### src/rtl/tbl_pkg.sv
// Shared types and constants for the multiport lookup table.
// The sweep value for each entry comes from identity_entry() so every block agrees on it.
package tbl_pkg;

  typedef enum logic {
    INIT = 1'b0,
    IDLE = 1'b1
  } state_t;

  localparam int DATA_W_DEF = 8;
  localparam int ADDR_W_DEF = 8;
  localparam int DEPTH_DEF  = 256;
  localparam int NUM_RD_DEF = 2;

  // Entry value written by the init sweep. Callers truncate the result to DATA_W.
  function automatic logic [31:0] identity_entry(input logic [31:0] idx);
    return idx;
  endfunction

endpackage

### src/rtl/tbl_rd_chan.sv
// One read channel: range check, one-cycle response register and error flag.
// The table entry arrives already selected by the top level.
module tbl_rd_chan
  import tbl_pkg::*;
#(
  parameter int DATA_W = DATA_W_DEF,
  parameter int ADDR_W = ADDR_W_DEF,
  parameter int DEPTH  = DEPTH_DEF
) (
  input  logic              clock,
  input  logic              reset,
  input  logic              rd_valid,
  input  logic              rd_ready,
  input  logic [ADDR_W-1:0] rd_addr,
  input  logic [DATA_W-1:0] entry,
  output logic              out_valid,
  output logic [DATA_W-1:0] rd_data,
  output logic              rd_err
);

  logic fire;
  logic in_range;

  assign fire     = rd_valid & rd_ready;
  assign in_range = int'(rd_addr) < DEPTH;

  // Data holds its last value when no read is accepted; valid and err do not.
  always_ff @(posedge clock or negedge reset) begin
    if (!reset) begin
      out_valid <= 1'b0;
      rd_data   <= '0;
      rd_err    <= 1'b0;
    end else begin
      out_valid <= fire;
      rd_err    <= fire & ~in_range;
      if (fire) rd_data <= in_range ? entry : '0;
    end
  end

endmodule

### src/rtl/tbl_multiport.sv
// Writable lookup table with NUM_RD registered read channels and an identity init sweep.
// Storage, write path and the INIT/IDLE controller live here; read channels are sub-modules.
module tbl_multiport
  import tbl_pkg::*;
#(
  parameter int DATA_W = DATA_W_DEF,
  parameter int ADDR_W = ADDR_W_DEF,
  parameter int DEPTH  = DEPTH_DEF,
  parameter int NUM_RD = NUM_RD_DEF
) (
  input  logic                     clock,
  input  logic                     reset,
  input  logic                     io_init_start,
  output logic                     io_busy,
  input  logic                     io_wr_valid,
  output logic                     io_wr_ready,
  input  logic [ADDR_W-1:0]        io_wr_addr,
  input  logic [DATA_W-1:0]        io_wr_data,
  output logic                     io_wr_err,
  input  logic [NUM_RD-1:0]        io_rd_valid,
  output logic [NUM_RD-1:0]        io_rd_ready,
  input  logic [NUM_RD*ADDR_W-1:0] io_rd_addr,
  output logic [NUM_RD-1:0]        io_rd_out_valid,
  output logic [NUM_RD*DATA_W-1:0] io_rd_data,
  output logic [NUM_RD-1:0]        io_rd_err
);

  localparam int IDX_W = (DEPTH > 1) ? $clog2(DEPTH) : 1;

  state_t           state, state_next;
  logic [IDX_W-1:0] cnt, cnt_next;
  logic             idle;
  logic             last;
  logic             wr_fire;
  logic             wr_in_range;
  logic [DATA_W-1:0] mem [DEPTH];

  assign idle        = (state == IDLE);
  assign last        = (cnt == IDX_W'(DEPTH - 1));
  assign wr_fire     = io_wr_valid & idle;
  assign wr_in_range = int'(io_wr_addr) < DEPTH;

  assign io_busy     = ~idle;
  assign io_wr_ready = idle;
  assign io_rd_ready = {NUM_RD{idle}};

  // NOTE: sequential state uses non-blocking assignments so every flop samples pre-edge values.
  always_ff @(posedge clock or negedge reset) begin
    if (!reset) begin
      state <= INIT;
      cnt   <= '0;
    end else begin
      state <= state_next;
      cnt   <= cnt_next;
    end
  end

  // NOTE: defaults assigned first so no path through this block infers a latch.
  always_comb begin
    state_next = state;
    cnt_next   = cnt;
    unique case (state)
      INIT: begin
        cnt_next = last ? '0 : cnt + 1'b1;
        if (last) state_next = IDLE;
      end
      IDLE: begin
        if (io_init_start) state_next = INIT;
      end
      default: state_next = INIT;
    endcase
  end

  // NOTE: storage is deliberately not reset; the init sweep is what defines its contents.
  always_ff @(posedge clock) begin
    if (!idle) begin
      mem[cnt] <= DATA_W'(identity_entry(32'(cnt)));
    end else if (wr_fire && wr_in_range) begin
      mem[io_wr_addr[IDX_W-1:0]] <= io_wr_data;
    end
  end

  always_ff @(posedge clock or negedge reset) begin
    if (!reset) io_wr_err <= 1'b0;
    else        io_wr_err <= wr_fire & ~wr_in_range;
  end

  // Reads see mem before this edge's write, which gives read-before-write ordering.
  for (genvar k = 0; k < NUM_RD; k++) begin : g_rd
    logic [ADDR_W-1:0] addr;
    assign addr = io_rd_addr[k*ADDR_W +: ADDR_W];

    tbl_rd_chan #(
      .DATA_W(DATA_W),
      .ADDR_W(ADDR_W),
      .DEPTH (DEPTH)
    ) u_chan (
      .clock    (clock),
      .reset    (reset),
      .rd_valid (io_rd_valid[k]),
      .rd_ready (idle),
      .rd_addr  (addr),
      .entry    (mem[addr[IDX_W-1:0]]),
      .out_valid(io_rd_out_valid[k]),
      .rd_data  (io_rd_data[k*DATA_W +: DATA_W]),
      .rd_err   (io_rd_err[k])
    );
  end

endmodule

### config.mk
export PLATFORM = ihp-sg13g2
export DESIGN_NAME = tbl_multiport
export DESIGN_NICKNAME = d
export VERILOG_FILES = /design/src/rtl/tbl_pkg.sv /design/src/rtl/tbl_rd_chan.sv /design/src/rtl/tbl_multiport.sv
export SDC_FILE = /design/constraint.sdc
export NUM_CORES = 2
export LEC_CHECK = 0
export BUFFER_PORTS_ARGS = -buffer_cell sg13g2_buf_4
export CAP_MARGIN = 40
export CORE_ASPECT_RATIO = 1.75
export CORE_MARGIN = 25
export CORE_UTILIZATION = 50
export CTS_BUF_LIST = sg13g2_buf_4 sg13g2_buf_8 sg13g2_buf_16
export CTS_CLUSTER_SIZE = 6
export DETAILED_ROUTE_END_ITERATION = 16
export GPL_TIMING_DRIVEN = 0
export PLACE_DENSITY = 0.78
export REMOVE_ABC_BUFFERS = 1
export SLEW_MARGIN = 30
export SYNTH_ARGS = -nofsm -noshare
export SYNTH_HDL_FRONTEND = slang
export SYNTH_SLANG_ARGS = --single-unit
### constraint.sdc
create_clock -name clock -period 4.31 [get_ports clock]
set_input_delay 0.2155 -clock clock [delete_from_list [all_inputs] [get_ports clock]]
set_output_delay 0.2155 -clock clock [all_outputs]
set_load 0.05 [all_outputs]
==> results.txt <==
- Outcome: finished, violations left
* Violations in the final reports: max-fanout violations, negative setup slack
- Total of buffers placed on input and output ports: 59
- Dividing the detail-routed wire length by the instance count gives 51.1 um.
* Worst-margin pin slew: ~1.7 ns
* Top-Level Pins: 63
- In this run the tightest slew margin relative to its limit is 33.7%.
- Initial Util: 50.3%
- Among all stages on the critical path, the largest delay is contributed by buf_1.
- After technology mapping, the gate count stands at 10.4k.
- The library cells used most frequently in the layout, excluding fill and tap cells, are 2,075 x dfrbpq_1, 2,048 x tiehi, 1,774 x nor2_1.
* Net switching power figure: 0.0166 W
* Kind of critical path: in -> reg
- Internal Pwr Total: ~0.05 W
- Utilization of the core after routing: 55.6%
- Clock-pin slew was measured on the worst setup and hold paths at 0.02 ns.
- Synthesis inferred 2,075 register bits.
- Series of cell instances along the critical path: buf_4 > buf_1 > buf_1 > buf_1 > inv_1 > buf_1 > buf_1 > buf_1 > nor2_1 > nand2_1 > nor2_1 > o21ai_1 > nand3_1 > nor4_1 > a221oi_1
- Using the TritonRoute via totals, the vias-per-cell ratio works out to 7.75.
* Maximum clock insertion buffer count: 4
* Cell leakage power: 13,900 nW
- The worst setup path is captured at a flop.
- Die W: 551 um
- Detailed placement HPWL: 528 mm
- The detailed router placed 103k vias in this run.
* Remaining antenna violation count after routing: 0
- CP dominant cell by count: buf_1
* Core area: 437,000 sq um
* Primary flip-flop cell chosen by synthesis mapping: dfrbpq_1
- Of the post-synthesis cell area, the dominant cell type holds between 40% and 50%.
- Setup repair after global routing left no endpoint under its margin.
- Clock net sink count: 2,075
- Pin count of the biggest net entering global routing: 9
* Number of buffers created by CTS: 419
* Portion of total power attributed to combinational logic: between 10% and 20%
- The cell sitting at the root of the clock tree is a buf_16.
- Worst stage delay on the critical path: around 0.60 ns
- Yosys Warn Count: 1
- Number of H-tree levels: 6
* Std cell rows: roughly 230
* Final hold vios: 0
- In the post-synthesis netlist, the biggest area contributors are dfrbpq_1 46%, mux4_1 18%, buf_8 7.1%.
* Post-Syn Area per Cell: 21.2 sq um
- In this run the worst path has a maximum fanout of 8.
* Count of pins over their slew limit: 0
- Most common cell after layout, fill and taps aside: dfrbpq_1
- TritonCTS built the clock tree.
- Across the VDD grid, the largest voltage drop is 7260 uV.
- In the finished design, the share of the clock period the worst path needs comes to 108%.
- Cell type with the highest aggregate area in the netlist: dfrbpq_1
* Clock power frac: 33.2%
- Data arrival time of the critical path: 4.95 ns
- Post-Route Skew: 0.0295 ns
* Unique masters post-synth: 43
- Die Area: 511,000 sq um
- Initial antenna violation count: 14
- The number of max-fanout violations in the final report is 2.
- Total routed wirelength: 678 mm
- In the post-route analysis, the smallest setup slack over all paths is -0.331 ns.
- Overall power consumption after layout is estimated at 0.0676 W.
- Initial DRT Pass Iterations: 10
- Floorplan die height: about 900 um
- Share of final-layout standard cells stronger than drive strength 1: 7.15%
* Area added between synthesis and finish: 10.6%
- After synthesis the cells add up to 220,000 sq um.
* Final-stage net count: 13.3k
- Max-cap violations in this run came to 0.
- The tightest min-delay check is of the reg -> reg type.
- Sequential share of power: between 40% and 50%
* Startpoint type of the worst setup path: input pin
- After detailed routing, the number of remaining DRC violations is 0.
- For the worst setup path, the data required time is 4.62 ns.
- Well-tap cell count: 0
- The first global-routing pass estimated 911 mm of wire.
- Net switching is 24.6% of the power.
- Highest achievable clock rate: ~0.22 GHz
* Final estimated routing congestion in global placement: about 0.56
* Ratio of total power to cell area: 278 nW/um^2
- The smallest clock period supported by the final layout is computed as between 4 and 5 ns.
- The clock reaches the later pin of the worst-skew pair after 0.47 ns.
- Summed over all layers, the global routing overflow is 0.
* Number of DRC markers in iteration 0: 13.1k
- The number of global-route vias before repair was 92.2k.
* Sequential area share after synthesis: 46.2%
- After filler insertion, the fill cell instance count of the layout stands at 21.6k.
- Setup violations remaining at the end of the flow were counted as 7.
- Across every metal layer, demand over resource in global routing totals 16.5%.
kinds of logic after synthesis:
logic type	after synthesis	synth area share [%]
xor gates and xnor gates	8	0.0528
muxes	1194	19.3
AOI/OAI and AO/OA	2613	11.4
DFF	2075	46.2
other	2	0.00660
buffers and inverters	1311	11.5
and+or+nand+nor	3176	11.5
synthesized netlist by cell type (all sizes together), types with 6 or more instances:
cell    instances
a21o            9
nor2b          30
nor2         1978
mux4         1036
nand4          44
xnor2           6
mux2          158
a21oi        1746
nor3           54
nor4           21
o21ai         658
a22oi         105
nand3b         10
nand2b        217
and2           55
or4             8
nand3         112
nand2         625
dfrbpq       2075
inv            31
or2            17
a221oi         95
buf          1280
area by class of cell:
| type | count | area (sq um) | share of cell area, % |
|---|---|---|---|
| Sequential cell | 2075 | 102000 | 41.8 |
| Timing Repair Buffer | 1656 | 12800 | 5.25 |
| Inverter | 31 | 200 | 0.0821 |
| Multi-Input combinational cell | 6991 | 92900 | 38.2 |
| Clock inverter | 1 | 5.44 | 0.00224 |
| Tie cell | 2051 | 14900 | 6.12 |
| Clock buffer | 457 | 20700 | 8.52 |
| Antenna cell | 12 | 65.3 | 0.0269 |
path summary, 6_finish.rpt:
kind,startpoint,end,slack (ns),cells past startpoint
setup reg to reg,io_wr_ready$_DFF_PN0_,mem[37][4]$_DFFE_PP_,0.14,14
hold reg to reg,mem[12][1]$_DFFE_PP_,mem[12][1]$_DFFE_PP_,0.29,2
max in group asynchronous,reset,g_rd[1].u_chan.rd_data[6]$_DFFE_PN0P_,3.31,4
hold / removal,mem[12][1]$_DFFE_PP_,mem[12][1]$_DFFE_PP_,0.29,2
min in group asynchronous,reset,cnt[7]$_DFFE_PN0N_,0.65,3
setup / recovery,io_rd_addr[4],g_rd[0].u_chan.rd_data[1]$_DFFE_PN0P_,-0.33,15
metal layers:
layer / GRT usage, % / routed length, um / up-vias
Metal5: 0.464 / 9430 / -
Metal2: 37.5 / 277000 / 49100
Metal1: - / - / 43800
Metal3: 21.7 / 249000 / 9245
Metal4: 8.60 / 143000 / 714
state kept, by name, indices dropped and copies added (netlist names):
register	flops
cnt	8
g_rd.u_chan.out_valid	2
g_rd.u_chan.rd_data	16
io_wr_ready	1
mem	2048
worst max-delay path, delay by kind of cell:
family	cells	cell delay (ns)
buffers and inverters	8	2.59
and+or+nand+nor	5	1.66
AOI/OAI and AO/OA	2	0.43
power by group through the flow:
stage	clock network (W)	logic [W]	registers, W
2_1_floorplan	0	0.00625	0.0326
3_5_place_dp	0	0.0115	0.0331
5_1_grt	0.0228	0.0126	0.0332
4_1_cts	0.0221	0.0117	0.0329
3_3_place_gp	0	0.0113	0.0332
6_report	0.0225	0.0121	0.0330
repair_timing:
| item | in CTS | in global routing |
|---|---|---|
| pin swaps | 2 | 1 |
| hold endpoints to repair | 7 | 0 |
| gates cloned | 0 | 0 |
| hold buffers | 5 | 0 |
| setup buffers | 2 | 0 |
| gates resized for setup | 3 | 4 |
| endpoints found under the setup margin | 5 | 3 |
through the flow:
| stage | TNS, ns | cells | hold WS [ns] | cell area [sq um] | worst slack [ns] |
|---|---|---|---|---|---|
| 2_1_floorplan | -5007.22 | 11100 | 0.270 | 210000 | -3.25 |
| 3_3_place_gp | - | 11200 | 0.280 | 210000 | -8.32 |
| 3_5_place_dp | -8.78 | 12800 | 0.288 | 222000 | -1.70 |
| 4_1_cts | 0 | 13300 | 0.0682 | 243000 | 0.0479 |
| 5_1_grt | 0 | 13300 | 0.107 | 243000 | 0.0300 |
| 6_report | -0.934 | 13300 | 0.292 | 243000 | -0.331 |
Power figures use the tool's default switching activity.
